--- config.mk ---
export PLATFORM = ihp-sg13g2
export DESIGN_NAME = decode_sequencer_flat
export DESIGN_NICKNAME = d
export VERILOG_FILES = /design/src/rtl/decode_pkg.sv /design/src/rtl/decode_sequencer_if.sv /design/src/rtl/uop_rom.sv /design/src/rtl/decode_sequencer.sv /design/src/flat_wrapper.sv
export SDC_FILE = /design/constraint.sdc
export NUM_CORES = 1
export LEC_CHECK = 0
export ABC_CLOCK_PERIOD_IN_PS = 2000
export BUFFER_PORTS_ARGS = -buffer_cell sg13g2_buf_2
export CORE_UTILIZATION = 40
export CTS_BUF_LIST = sg13g2_buf_8
export DETAILED_ROUTE_END_ITERATION = 6
export GPL_TIMING_DRIVEN = 0
export PLACE_DENSITY = 0.6
export RECOVER_POWER = 25
export SETUP_SLACK_MARGIN = 0.1
export SLEW_MARGIN = 20
export SYNTH_ARGS = -nofsm -noshare
export SYNTH_HDL_FRONTEND = slang
export SYNTH_HIERARCHICAL = 1
export SYNTH_SLANG_ARGS = --single-unit
--- constraint.sdc ---
create_clock -name clk -period 2 [get_ports clk]
set_input_delay 0.4 -clock clk [delete_from_list [all_inputs] [get_ports clk]]
set_output_delay 0.4 -clock clk [all_outputs]
set_load 0.005 [all_outputs]
--- src/rtl/decode_pkg.sv ---
// Shared opcode, flag-position and micro-op definitions for the decode sequencer.
package decode_pkg;

  localparam logic [3:0] OP_ADD = 4'h0;
  localparam logic [3:0] OP_SUB = 4'h1;
  localparam logic [3:0] OP_XOR = 4'h2;
  localparam logic [3:0] OP_NOR = 4'h3;
  localparam logic [3:0] OP_AND = 4'h4;
  localparam logic [3:0] OP_SRL = 4'h5;
  localparam logic [3:0] OP_SRA = 4'h6;
  localparam logic [3:0] OP_JLR = 4'h7;
  localparam logic [3:0] OP_STB = 4'hD;
  localparam logic [3:0] OP_LDB = 4'hE;
  localparam logic [3:0] OP_LDI = 4'hF;

  localparam int unsigned ALU_CI = 7;
  localparam int unsigned ALU_NB = 6;
  localparam int unsigned ALU_IC = 5;
  localparam int unsigned ALU_NA = 4;
  localparam int unsigned ALU_XO = 3;
  localparam int unsigned ALU_NO = 2;
  localparam int unsigned ALU_SR = 1;
  localparam int unsigned ALU_SS = 0;

  localparam int unsigned CTRL_LD  = 0;
  localparam int unsigned CTRL_MR  = 1;
  localparam int unsigned CTRL_MW  = 2;
  localparam int unsigned CTRL_SPC = 3;
  localparam int unsigned CTRL_WPC = 4;

  typedef enum logic [0:0] {StIdle, StIssue} state_e;

  typedef struct packed {
    logic [7:0] alu;
    logic [7:0] ctrl;
    logic       last;
    logic       illegal;
  } uop_t;

  function automatic logic [7:0] flag(input int unsigned pos);
    return 8'd1 << pos;
  endfunction

  function automatic int unsigned num_steps(input logic [3:0] op);
    return (op == OP_JLR || op == OP_LDB) ? 2 : 1;
  endfunction

endpackage

--- src/rtl/decode_sequencer_if.sv ---
// Fetch-side and execute-side handshake bundle of the decode sequencer.
interface decode_sequencer_if #(
  parameter int unsigned OPC_W     = 4,
  parameter int unsigned ALU_W     = 8,
  parameter int unsigned CTRL_W    = 8,
  parameter int unsigned MAX_STEPS = 2
);
  localparam int unsigned STEP_W = (MAX_STEPS > 1) ? $clog2(MAX_STEPS) : 1;

  logic              in_valid;
  logic              in_ready;
  logic [OPC_W-1:0]  opcode;
  logic              flush;
  logic              out_valid;
  logic              out_ready;
  logic [ALU_W-1:0]  alu_flags;
  logic [CTRL_W-1:0] ctrl_flags;
  logic [STEP_W-1:0] step;
  logic              last;
  logic              illegal;

  modport master (
    output in_valid, opcode, flush, out_ready,
    input  in_ready, out_valid, alu_flags, ctrl_flags, step, last, illegal
  );

  modport slave (
    input  in_valid, opcode, flush, out_ready,
    output in_ready, out_valid, alu_flags, ctrl_flags, step, last, illegal
  );

endinterface

--- src/rtl/uop_rom.sv ---
// Combinational (opcode, step) -> micro-op lookup; any opcode bit above bit 3 makes it illegal.
module uop_rom
  import decode_pkg::*;
#(
  parameter int unsigned OPC_W  = 4,
  parameter int unsigned STEP_W = 1
) (
  input  logic [OPC_W-1:0]  opcode_i,
  input  logic [STEP_W-1:0] step_i,
  output uop_t              uop_o
);

  logic [3:0] op_lo;
  logic       hi_set;
  logic       second;

  assign op_lo  = opcode_i[3:0];
  assign hi_set = |(opcode_i >> 4);
  assign second = (step_i != '0);

  always_comb begin
    uop_o = '0;
    if (hi_set) begin
      uop_o.illegal = 1'b1;
    end else begin
      case (op_lo)
        OP_ADD: uop_o.alu = '0;
        OP_SUB: uop_o.alu = flag(ALU_CI) | flag(ALU_NB);
        OP_XOR: uop_o.alu = flag(ALU_IC);
        OP_NOR: uop_o.alu = flag(ALU_IC) | flag(ALU_XO) | flag(ALU_NO);
        OP_AND: uop_o.alu = flag(ALU_NB) | flag(ALU_IC) | flag(ALU_NA) | flag(ALU_XO)
                            | flag(ALU_NO);
        OP_SRL: uop_o.alu = flag(ALU_SR);
        OP_SRA: uop_o.alu = flag(ALU_SR) | flag(ALU_SS);
        OP_JLR: uop_o.ctrl = second ? flag(CTRL_WPC) : flag(CTRL_SPC);
        OP_STB: uop_o.ctrl = flag(CTRL_MW);
        OP_LDB: uop_o.ctrl = second ? (flag(CTRL_MR) | flag(CTRL_LD)) : flag(CTRL_MR);
        OP_LDI: uop_o.ctrl = flag(CTRL_LD);
        default: uop_o.illegal = 1'b1;
      endcase
    end
    // Illegal opcodes are always a single step, whatever their low bits say.
    uop_o.last = (32'(step_i) + 32'd1 >= (hi_set ? 32'd1 : num_steps(op_lo)));
  end

endmodule

--- src/rtl/decode_sequencer.sv ---
// Registered decoder that issues one or more handshaked micro-steps per accepted opcode.
module decode_sequencer
  import decode_pkg::*;
#(
  parameter int unsigned OPC_W     = 4,
  parameter int unsigned ALU_W     = 8,
  parameter int unsigned CTRL_W    = 8,
  parameter int unsigned MAX_STEPS = 2
) (
  input  logic              clk,
  input  logic              rst_n,
  decode_sequencer_if.slave seq_io
);

  localparam int unsigned StepW = (MAX_STEPS > 1) ? $clog2(MAX_STEPS) : 1;

  state_e             state_q, state_d;
  logic [OPC_W-1:0]   op_q, op_d;
  logic [StepW-1:0]   step_q, step_d, step_inc, rom_step;
  logic [OPC_W-1:0]   rom_op;
  uop_t               uop_q, uop_d, rom_uop;
  logic               out_valid, in_ready, accept, advance, retire;

  assign out_valid = (state_q == StIssue);
  assign in_ready  = !out_valid || (seq_io.out_ready && uop_q.last);
  assign accept    = seq_io.in_valid && in_ready && !seq_io.flush;
  assign advance   = out_valid && seq_io.out_ready && !uop_q.last;
  assign retire    = out_valid && seq_io.out_ready && uop_q.last;

  assign step_inc = (step_q == StepW'(MAX_STEPS - 1)) ? step_q : step_q + 1'b1;
  // One lookup serves both a fresh opcode (step 0) and the next step of the held one.
  assign rom_op   = accept ? seq_io.opcode : op_q;
  assign rom_step = accept ? '0 : step_inc;

  uop_rom #(
    .OPC_W  (OPC_W),
    .STEP_W (StepW)
  ) u_uop_rom (
    .opcode_i (rom_op),
    .step_i   (rom_step),
    .uop_o    (rom_uop)
  );

  always_comb begin
    state_d = state_q;
    op_d    = op_q;
    step_d  = step_q;
    uop_d   = uop_q;
    if (seq_io.flush) begin
      state_d = StIdle;
      step_d  = '0;
    end else if (accept) begin
      state_d = StIssue;
      op_d    = seq_io.opcode;
      step_d  = '0;
      uop_d   = rom_uop;
    end else if (advance) begin
      step_d  = step_inc;
      uop_d   = rom_uop;
    end else if (retire) begin
      state_d = StIdle;
    end
  end

  always_ff @(posedge clk or negedge rst_n) begin
    if (!rst_n) begin
      state_q <= StIdle;
      op_q    <= '0;
      step_q  <= '0;
      uop_q   <= '0;
    end else begin
      state_q <= state_d;
      op_q    <= op_d;
      step_q  <= step_d;
      uop_q   <= uop_d;
    end
  end

  assign seq_io.in_ready   = in_ready;
  assign seq_io.out_valid  = out_valid;
  assign seq_io.alu_flags  = ALU_W'(uop_q.alu);
  assign seq_io.ctrl_flags = CTRL_W'(uop_q.ctrl);
  assign seq_io.step       = step_q;
  assign seq_io.last       = uop_q.last;
  assign seq_io.illegal    = uop_q.illegal;

endmodule

--- src/flat_wrapper.sv ---
// flat-port wrapper written by rule: the top's interface ports become plain ports
module decode_sequencer_flat import decode_pkg::*;
#(
  parameter int unsigned OPC_W     = 4,
  parameter int unsigned ALU_W     = 8,
  parameter int unsigned CTRL_W    = 8,
  parameter int unsigned MAX_STEPS = 2
)
  (clk, rst_n, seq_io_in_valid, seq_io_opcode, seq_io_flush, seq_io_out_ready, seq_io_in_ready, seq_io_out_valid, seq_io_alu_flags, seq_io_ctrl_flags, seq_io_step, seq_io_last, seq_io_illegal);
  decode_sequencer_if #(.OPC_W(OPC_W), .ALU_W(ALU_W), .CTRL_W(CTRL_W), .MAX_STEPS(MAX_STEPS)) seq_io_i ();
  input  logic clk;
  input  logic rst_n;
  input wire logic [$bits(seq_io_i.in_valid)-1:0] seq_io_in_valid;
  input wire logic [$bits(seq_io_i.opcode)-1:0] seq_io_opcode;
  input wire logic [$bits(seq_io_i.flush)-1:0] seq_io_flush;
  input wire logic [$bits(seq_io_i.out_ready)-1:0] seq_io_out_ready;
  output wire logic [$bits(seq_io_i.in_ready)-1:0] seq_io_in_ready;
  output wire logic [$bits(seq_io_i.out_valid)-1:0] seq_io_out_valid;
  output wire logic [$bits(seq_io_i.alu_flags)-1:0] seq_io_alu_flags;
  output wire logic [$bits(seq_io_i.ctrl_flags)-1:0] seq_io_ctrl_flags;
  output wire logic [$bits(seq_io_i.step)-1:0] seq_io_step;
  output wire logic [$bits(seq_io_i.last)-1:0] seq_io_last;
  output wire logic [$bits(seq_io_i.illegal)-1:0] seq_io_illegal;
  assign seq_io_i.in_valid = seq_io_in_valid;
  assign seq_io_i.opcode = seq_io_opcode;
  assign seq_io_i.flush = seq_io_flush;
  assign seq_io_i.out_ready = seq_io_out_ready;
  assign seq_io_in_ready = seq_io_i.in_ready;
  assign seq_io_out_valid = seq_io_i.out_valid;
  assign seq_io_alu_flags = seq_io_i.alu_flags;
  assign seq_io_ctrl_flags = seq_io_i.ctrl_flags;
  assign seq_io_step = seq_io_i.step;
  assign seq_io_last = seq_io_i.last;
  assign seq_io_illegal = seq_io_i.illegal;
  decode_sequencer #(.OPC_W(OPC_W), .ALU_W(ALU_W), .CTRL_W(CTRL_W), .MAX_STEPS(MAX_STEPS)) u_core (.clk(clk), .rst_n(rst_n), .seq_io(seq_io_i));
endmodule
==> metrics.txt, run 1 <==
initial detailed-routing violation count 39; clock sinks 24; Crit path buffers/inverters 6; buffer count from post-CTS setup fixing 0; endpoint required time on the critical path 2.02 ns; biggest area consumer among synthesized cells dfrbpq_1; clock insertion delay at the later pin of the skew report about 0.14 ns; most utilized layer in the global route result Metal2; number of warnings issued by yosys 5; vias post-DR around 830; synthesized flop and latch total 24; effective utilization at floorplan 0.418; count of hold buffers inserted by post-cts repair 0; synth unique cells 29; Tightest Pin Transition 0.268 ns; smallest hold slack 0.307 ns; achievable clock frequency 549 MHz; Final ANT Viol Nets 0; number of ports placed on the die boundary 30; fin nets 159; area of the die about 12,000 µm²; Max Root-Sink Buffers 2; Fillers around 320; Metal2 Track Usage GR 0.112; nature of the critical path startpoint input pin; DRC violations left 0; average size of a mapped cell 21.9 µm²; largest fanout on the critical path 8; post-synthesis to final-layout area growth 20.7%; number of levels in the clock H-tree 2; number of max-cap violations 0; shortest period the worst path allows 1.82 ns; root cell of the clock tree buf_8; Metal4 wire length 10 µm; std cell rows 19; routed length on Metal3 1.59 mm; RSZ-0062 raised after global routing no; Worst path top cell family by delay buffers and inverters; TritonCTS clock tree built; detail-routed via count per cell 5.63; Final Hold Fails 0; number of max-fanout violations in the final report 0; Diodes inserted 0; skew final ~0.0028 ns; cts bufs inserted 5; global-route track usage on Metal3 0.0689; number of buffers added on ports 29; tap cell count 0; proportion of netlist area held by the largest area contributor 0.527; maximum number of pins on one net before global-route repair 9; fin crit share 0.910; leakage 182 nW; crit path kind input pin to register; run status completed; total track usage 0.0439; final count of pins violating max slew 0; Slew HR 0.893; Routed Wire Length 3.58 mm; wl on Metal2 1.99 mm; worst slack, placed -0.0498 ns; slowest stage cell, crit path mux2_1; core area approximately 5300 µm²; Overflow after GRT 0; die span in x between 100 and 150 µm; global-route wire length before repair 5.70 mm; half-perimeter wire length after placement a little under 3 mm; Die H around 110 µm; cell-by-cell listing of the critical path buf_1, nand2_1, a21oi_1, buf_1, buf_4, mux2_1, buf_8, buf_1, nand2b_2, nor3_2, or2_1, buf_1, mux2_2; vias in the first global route 892; final setup vio count 0; share of cells above drive strength 1 0.297; area of the mapped netlist between 2000 and 2500 µm²; CP peak stage delay 0.18 ns; top cells by area in the synthesized netlist dfrbpq_1 53%, mux2_1 14%, mux2_2 7.2%, buf_8 4.2%, buf_16 2.0%; final std cell area, no fill 2690 µm²; cell count after synthesis 102; initial antenna violation count 0; clock edge transition at the registers on the reported setup and hold paths around 0.03 ns; class of the tightest hold or removal check register to register; pwr dens 501 nW/µm²; peak ir drop on the vdd network 1870 µV; setup slack after layout 0.180 ns; cell mode on critical path buf_1; total placed instance area 2580 µm²; CP arrival 1.85 ns; average wire per standard cell between 20 and 25 µm; Final Wtd Congestion around 0.54; register area share after synthesis 0.527; TritonRoute pass-1 iters 4; Metal4 routing resource usage after global routing 0; capturing element type of the critical path register
power breakdown:
group	switching (mW)	internal, mW	total [mW]
Sequential	0.0274	0.761	0.789
Clock	0.114	0.184	0.298
Combinational	0.103	0.158	0.262
final timing paths:
kind                                                start                                      end  slack, ns  depth (start not counted)
max                                      seq_io_out_ready   u_core/seq_io.alu_flags[3]$_DFFE_PN0P_       0.18                         13
min                        u_core/seq_io.step$_DFFE_PN0P_           u_core/seq_io.step$_DFFE_PN0P_       0.31                          2
max reg2reg                u_core/seq_io.last$_DFFE_PN0P_   u_core/seq_io.alu_flags[3]$_DFFE_PN0P_       0.30                         12
min reg2reg                u_core/seq_io.step$_DFFE_PN0P_           u_core/seq_io.step$_DFFE_PN0P_       0.31                          2
max in group asynchronous                           rst_n  u_core/seq_io.ctrl_flags[1]$_DFFE_PN0P_       1.13                          3
min in group asynchronous                           rst_n           u_core/seq_io.step$_DFFE_PN0P_       0.56                          2
timing repair:
action                                  in CTS  in global routing
endpoints found under the hold margin        0                  0
endpoints found under the setup margin       1                  1
gates resized for setup                      1                  1
placed cells by master, fill, tap and decap left out, drive strengths merged, types with 2 or more instances in the layout:
master / Yosys / layout
buf: 10 / 54
mux2: 25 / 25
dfrbpq: 24 / 24
inv: 6 / 6
a21oi: 4 / 4
nor2: 4 / 4
nor3: 4 / 4
tielo: 1 / 3
nand2b: 3 / 3
or2: 3 / 3
nand2: 2 / 2
nor2b: 2 / 2
o21ai: 2 / 2
nor4: 2 / 2
xnor2: 2 / 2
per-stage QoR:
step                TNS [ns]  cells  power (mW)  utilization
finish                     0    148        1.35        0.504
detailed placement   -0.0612    143        1.07        0.483
floorplan                  0    104       0.963            -
global route               0    148        1.41        0.504
global placement           0    133        1.05        0.470
CTS                        0    148        1.37        0.506
layout make-up:
type	count	area (µm²)	area share
Tie cell	3	21.8	0.00809
Inverter	6	32.7	0.0121
Multi-Input combinational cell	61	840	0.312
Clock buffer	5	118	0.0438
Sequential cell	24	1180	0.437
Timing Repair Buffer	39	328	0.122
Buffer	10	176	0.0654
worst register-to-register path, delay by kind of cell, from the launching register on:
| kind | cells | stage delay, ns |
|---|---|---|
| buf+inv | 5 | 0.52 |
| simple gates | 4 | 0.49 |
| mux | 2 | 0.28 |
| flops | 1 | 0.21 |
| compound gates | 1 | 0.09 |
kinds of logic after synthesis:
group           Yosys count  synth area share
other cells               1           0.00325
compound gates            8            0.0366
flops                    24             0.527
simple gates             25             0.111
buf+inv                  16            0.0935
mux                      25             0.210
xor+xnor                  3            0.0195
per-layer routing:
layer   share of wire  vias up
Metal1              -      457
Metal4         0.0028        0
Metal2           0.55      374
Metal5              0        -
Metal3           0.44        2
synthesized netlist by cell type:
library cell   n
buf_1          5
nand2b_1       2
and2_1         1
nand2_1        2
mux2_1        17
nand2b_2       1
a21o_1         1
buf_16         1
or2_1          2
nor2b_1        2
or3_1          1
xnor2_1        2
inv_1          6
nand3_1        1
nor2_1         4
nor3_2         1
nor4_1         2
tielo          1
o21ai_1        2
mux2_2         8
xor2_1         1
nor3_1         3
a21oi_1        4
or2_2          1
a221oi_1       1
dfrbpq_1      24
nand4_1        1
and4_2         1
buf_8          4
registers in the layout, summed over array words and instances (netlist names):
signal,flops
u_core/seq_io.step,1
u_core/seq_io.illegal,1
u_core/seq_io.out_valid,1
u_core/seq_io.ctrl_flags,8
u_core/seq_io.alu_flags,8
u_core/op_q,4
u_core/seq_io.last,1
(Power assumes the default switching activity.)
==> run 2, diff against run 1 <==
==> constraint.sdc (replaced) <==
create_clock -name clk -period 2 [get_ports clk]
set_input_delay 0.6 -clock clk [delete_from_list [all_inputs] [get_ports clk]]
set_output_delay 0.6 -clock clk [all_outputs]
set_load 0.005 [all_outputs]
==> metrics.txt, run 2 (synthesized netlist as in run 1, its figures left out) <==
combinational power share 0.202 (was 0.194); clock edge transition at the registers on the reported setup and hold paths 0.03 ns (about the same); Tightest Pin Transition 0.275 ns (was 0.268 ns); class of the tightest hold or removal check register to register (unchanged); area of the die 12,000 µm² (unchanged); Placed Instances 143 (unchanged); Metal4 wire length 70 µm (was 10 µm); post-synthesis to final-layout area growth 23.8% (was 20.7%); TritonRoute pass-1 iters 4 (unchanged); detail-routed via count per cell 5.71 (was 5.63); Routed Wire Length 3.66 mm (was 3.58 mm); end point of the most critical hold path u_core/seq_io.alu_flags[1]$_DFFE_PN0P_ (was u_core/seq_io.step$_DFFE_PN0P_); Final Wtd Congestion 0.537 (unchanged); largest fanout on the critical path 8 (unchanged); internal cell power 1.11 mW (was 1.10 mW); fin crit share 0.932 (was 0.910); total negative slack for setup checks 0 ns (unchanged); sequential fraction of design power 0.580 (was 0.585); tap cell count 0 (unchanged); std cell rows 19 (unchanged); Slew HR 0.890 (was 0.893); vias post-DR 879 (was 833); DRC violations left 0 (unchanged); count of hold buffers inserted by post-cts repair 0 (unchanged); Reg-to-Reg End u_core/seq_io.alu_flags[0]$_DFFE_PN0P_ (was u_core/seq_io.alu_flags[3]$_DFFE_PN0P_); pwr dens 492 nW/µm² (was 501 nW/µm²); number of max-fanout violations in the final report 0 (unchanged); hold depth 1 (was 2); Hold Startpoint u_core/seq_io.alu_flags[1]$_DFFE_PN0P_ (was u_core/seq_io.step$_DFFE_PN0P_); Final Hold Fails 0 (unchanged); reg2reg setup slack 0.43 ns (was 0.30 ns); achievable clock frequency 537 MHz (was 549 MHz); origin of the critical flop-to-flop path u_core/seq_io.last$_DFFE_PN0P_ (unchanged); routed length on Metal3 1.61 mm (was 1.59 mm); half-perimeter wire length after placement 2.95 mm (unchanged); total track usage 0.0441 (was 0.0439); initial detailed-routing violation count 45 (was 39); switching power share of the total 0.181 (about the same); Final ANT Viol Nets 0 (unchanged); capturing element type of the critical path register (unchanged); effective utilization at floorplan 0.418 (unchanged); fin nets 165 (was 159); die span in x 110 µm (unchanged); core area 5340 µm² (unchanged); clock insertion delay at the later pin of the skew report 0.14 ns (about the same); vias in the first global route 901 (was 892); most frequent cells in the layout 24 x buf_1, 24 x dfrbpq_1, 23 x buf_2 (was 24 x dfrbpq_1, 22 x buf_1, 21 x buf_2); Overflow after GRT 0 (unchanged); shortest period the worst path allows 1.86 ns (was 1.82 ns); initial antenna violation count 0 (unchanged); share of cells above drive strength 1 0.312 (was 0.297); final count of pins violating max slew 0 (unchanged); number of ports placed on the die boundary 30 (unchanged); FF/Latch Area 1180 µm² (unchanged); peak ir drop on the vdd network 1900 µV (was 1870 µV); number of cell instances on the worst register-to-register path 12 (unchanged); non-filler instance count after layout 154 (was 148); maximum number of pins on one net before global-route repair 9 (unchanged); root cell of the clock tree buf_8 (unchanged); RSZ-0062 raised after global routing no (unchanged); cts bufs inserted 5 (unchanged); endpoint required time on the critical path 2.02 ns (about the same); crit path kind input pin to register (unchanged); Fillers 306 (was 315); number of levels in the clock H-tree 2 (unchanged); run status completed (unchanged); multi-input combinational cell area 840 µm² (unchanged); clock share of power 0.218 (was 0.221); net load switching power 0.246 mW (was 0.244 mW); number of buffers added on ports 29 (unchanged); CP arrival 1.89 ns (was 1.85 ns); wl on Metal2 1.99 mm (unchanged); Max Root-Sink Buffers 2 (unchanged); global-route wire length before repair 5.72 mm (was 5.70 mm); leakage 180 nW (was 182 nW); nature of the critical path startpoint input pin (unchanged); clock sinks 24 (unchanged); skew final 0.00243 ns (was 0.00280 ns); TritonCTS clock tree built (unchanged); average wire per standard cell 23.8 µm (was 24.2 µm); Diodes inserted 0 (unchanged); Die H 110 µm (unchanged); number of max-cap violations 0 (unchanged); final setup vio count 0 (unchanged)
## run 2: power by group through the flow
stage | Combinational, mW | Clock, mW | Sequential [mW]
floorplan | 0.172 | 0 | 0.791
global placement | 0.260 | 0 | 0.793
detailed placement | 0.272 | 0 | 0.796
CTS | 0.278 | 0.304 | 0.792
global route | 0.301 | 0.322 | 0.797
finish | 0.275 | 0.297 | 0.789
## run 2: metrics by stage
stage	power (mW)	setup slack [ns]	util	cell area (µm²)	hold slack, ns
6_report	1.36	0.136	0.517	2760	0.311
5_1_grt	1.42	0.0566	0.517	2760	0.324
4_1_cts	1.37	0.125	0.511	2730	0.308
3_5_place_dp	1.07	-0.250	0.483	2580	0.302
3_3_place_gp	1.05	0.00366	0.470	2510	0.297
2_1_floorplan	0.963	0.203	-	2250	0.286
## run 2: how the worst max path moves through the flow
stage | startpoint | to | slack, ns | depth (start not counted)
after global placement | seq_io_flush | u_core/seq_io.alu_flags[3]$_DFFE_PN0P_ | 0.004 | 11
after floorplan | seq_io_flush | u_core/seq_io.alu_flags[3]$_DFFE_PN0P_ | 0.20 | 10
after CTS | seq_io_out_ready | u_core/seq_io.alu_flags[3]$_DFFE_PN0P_ | 0.13 | 13
after global routing | seq_io_out_ready | u_core/seq_io.alu_flags[3]$_DFFE_PN0P_ | 0.06 | 13
final | seq_io_out_ready | u_core/seq_io.alu_flags[0]$_DFFE_PN0P_ | 0.14 | 13
after detailed placement | seq_io_out_ready | u_core/seq_io.alu_flags[3]$_DFFE_PN0P_ | -0.25 | 13
## run 2: final cells by class
cell class,count,area share
multi-input cells,61,0.304
repair buffers,45,0.144
inverters,6,0.0118
tie cells,3,0.00788
clock buffers,5,0.0427
plain buffers,10,0.0643
flip-flops and latches,24,0.425
## run 2: repair_timing
action,in CTS,in global routing
setup endpoints to repair,10,4
pin swaps,0,2
setup buffers,1,5
gates resized for setup,6,3
## run 2: layer usage
layer	part of all wire	track usage
Metal2	0.54	0.112
Metal3	0.44	0.0695
Metal4	0.019	0
Metal5	0	0
## run 2: worst max-delay path: stages
cell and delay (ns):
buf_2 0.07, nand2_1 0.08, a21oi_1 0.09, buf_2 0.10
buf_8 0.09, mux2_1 0.17, buf_8 0.08, buf_4 0.09
nand2b_2 0.12, buf_1 0.08, buf_1 0.07, nor3_1 0.12
mux2_1 0.12
==> run 3, diff against run 2 <==
Settings changed: CELL_PAD_IN_SITES_DETAIL_PLACEMENT set to 1, CELL_PAD_IN_SITES_GLOBAL_PLACEMENT set to 2, CORE_UTILIZATION 40 to 39, PLACE_DENSITY 0.6 to 0.8, SLEW_MARGIN 20 to unset.
==> metrics.txt, run 3 (synthesized netlist as in run 1, its figures left out) <==
effective utilization at floorplan 0.412 (was 0.418); Die H 111 µm (was 110 µm); detail-routed via count per cell 5.66 (was 5.71); pwr dens 494 nW/µm² (was 492 nW/µm²); Diodes inserted 0 (unchanged); endpoint required time on the critical path 2.03 ns (was 2.02 ns); nature of the critical path startpoint input pin (unchanged); number of buffers added on ports 29 (unchanged); Placed Instances 143 (unchanged); clock insertion delay at the later pin of the skew report 0.14 ns (about the same); number of max-fanout violations in the final report 0 (unchanged); shortest period the worst path allows 1.85 ns (was 1.86 ns); setup slack after layout 0.148 ns (was 0.136 ns); reg2reg setup slack 0.45 ns (was 0.43 ns); TritonCTS clock tree built (unchanged); crit path kind input pin to register (unchanged); vias post-DR 866 (was 879); achievable clock frequency 540 MHz (was 537 MHz); run status completed (unchanged); non-filler instance count after layout 153 (was 154); std cell rows 19 (unchanged); largest fanout on the critical path 8 (unchanged); tap cell count 0 (unchanged); peak ir drop on the vdd network 1610 µV (was 1900 µV); Tightest Pin Transition 0.226 ns (was 0.275 ns); switching power share of the total 0.183 (was 0.181); Final ANT Viol Nets 0 (unchanged); leakage 171 nW (was 180 nW); worst slack, placed -0.264 ns (was -0.250 ns); capturing element type of the critical path register (unchanged); fin nets 164 (was 165); Final Hold Fails 0 (unchanged); half-perimeter wire length after placement 2.97 mm (was 2.95 mm); number of ports placed on the die boundary 30 (unchanged); DRC violations left 0 (unchanged); TritonRoute pass-1 iters 3 (was 4); fin crit share 0.926 (was 0.932); Max Root-Sink Buffers 2 (unchanged); number of levels in the clock H-tree 2 (unchanged); root cell of the clock tree buf_8 (unchanged); initial detailed-routing violation count 60 (was 45); die span in x 111 µm (was 110 µm); post-synthesis to final-layout area growth 23.4% (was 23.8%); Slew HR 0.910 (was 0.890); total placed instance area 2580 µm² (unchanged); class of the tightest hold or removal check register to register (unchanged); clock edge transition at the registers on the reported setup and hold paths 0.03 ns (about the same); number of max-cap violations 0 (unchanged); skew final 0.00154 ns (was 0.00243 ns); final std cell area, no fill 2750 µm² (was 2760 µm²); initial antenna violation count 0 (unchanged); Routed Wire Length 3.85 mm (was 3.66 mm); clock sinks 24 (unchanged); final count of pins violating max slew 0 (unchanged); Overflow after GRT 0 (unchanged); cts bufs inserted 5 (unchanged); most frequent cells in the layout 27 x buf_1, 24 x dfrbpq_1, 20 x buf_2 (was 24 x buf_1, 24 x dfrbpq_1, 23 x buf_2); combinational power share 0.203 (was 0.202); vias in the first global route 949 (was 901); average wire per standard cell 25.2 µm (was 23.8 µm); internal cell power 1.11 mW (about the same); share of cells above drive strength 1 0.294 (was 0.312); core area 5410 µm² (was 5340 µm²); area of the die 12,200 µm² (was 12,000 µm²); CP arrival 1.88 ns (was 1.89 ns); sequential fraction of design power 0.580 (about the same); final setup vio count 0 (unchanged); net load switching power 0.249 mW (was 0.246 mW); RSZ-0062 raised after global routing yes (was no); most frequent standard cell in the layout excluding fill and tap cells buf_1; clock share of power 0.216 (was 0.218); Final Wtd Congestion 0.496 (was 0.537); global-route wire length before repair 6.09 mm (was 5.72 mm); total track usage 0.0466 (was 0.0441); count of hold buffers inserted by post-cts repair 0 (unchanged); maximum number of pins on one net before global-route repair 9 (unchanged)
## run 3: through the flow
| step | power, mW | TNS [ns] | util | hold WS [ns] |
|---|---|---|---|---|
| after global routing | 1.42 | 0 | 0.509 | 0.325 |
| after CTS | 1.38 | 0 | 0.507 | 0.308 |
| after global placement | 1.05 | -0.00837 | 0.464 | 0.292 |
| after floorplan | 0.963 | 0 | - | 0.286 |
| final | 1.36 | 0 | 0.509 | 0.303 |
| after detailed placement | 1.07 | -1.53 | 0.477 | 0.301 |
## run 3: routing by layer
| metal | vias to the layer above | routed length [µm] | track usage |
|---|---|---|---|
| Metal5 | - | 0 | 0 |
| Metal4 | 0 | 10 | 0 |
| Metal3 | 2 | 1840 | 0.0798 |
| Metal2 | 393 | 2010 | 0.110 |
| Metal1 | 471 | - | - |
## run 3: power by group through the flow
stage,logic (mW),clock network [mW],registers [mW]
final,0.277,0.294,0.789
after global routing,0.304,0.322,0.796
after CTS,0.284,0.305,0.792
after detailed placement,0.274,0,0.797
after global placement,0.260,0,0.793
after floorplan,0.172,0,0.791
## run 3: timing repair
item,CTS,global route
pin swaps,1,1
endpoints found under the setup margin,11,9
setup buffers,3,2
gates resized for setup,6,5
endpoints found under the hold margin,0,0
## run 3: path summary, 6_finish.rpt
check / endpoint / startpoint / cells after the start
max: u_core/seq_io.alu_flags[3]$_DFFE_PN0P_ / seq_io_out_ready / 13
min: u_core/seq_io.step$_DFFE_PN0P_ / u_core/seq_io.step$_DFFE_PN0P_ / 2
max reg2reg: u_core/seq_io.alu_flags[3]$_DFFE_PN0P_ / u_core/seq_io.last$_DFFE_PN0P_ / 12
min reg2reg: u_core/seq_io.step$_DFFE_PN0P_ / u_core/seq_io.step$_DFFE_PN0P_ / 2
max in group asynchronous: u_core/seq_io.alu_flags[4]$_DFFE_PN0P_ / rst_n / 3
min in group asynchronous: u_core/seq_io.out_valid$_DFFE_PN0P_ / rst_n / 2
## run 3: area by class of cell
class                           instances  area [µm²]
Tie cell                                3        21.8
Clock buffer                            5         118
Multi-Input combinational cell         61         851
Timing Repair Buffer                   44         377
Inverter                                6        32.7
Buffer                                 10         178
Sequential cell                        24        1180
Fill cell                             355        2660
## run 3: worst max-delay path, cell delays in order
cell	delay, ns
buf_2	0.06
nand2_1	0.07
a21oi_1	0.10
buf_2	0.10
buf_8	0.08
mux2_1	0.17
buf_8	0.08
buf_4	0.09
nand2b_2	0.13
nor3_2	0.12
or2_1	0.11
buf_1	0.07
mux2_2	0.09
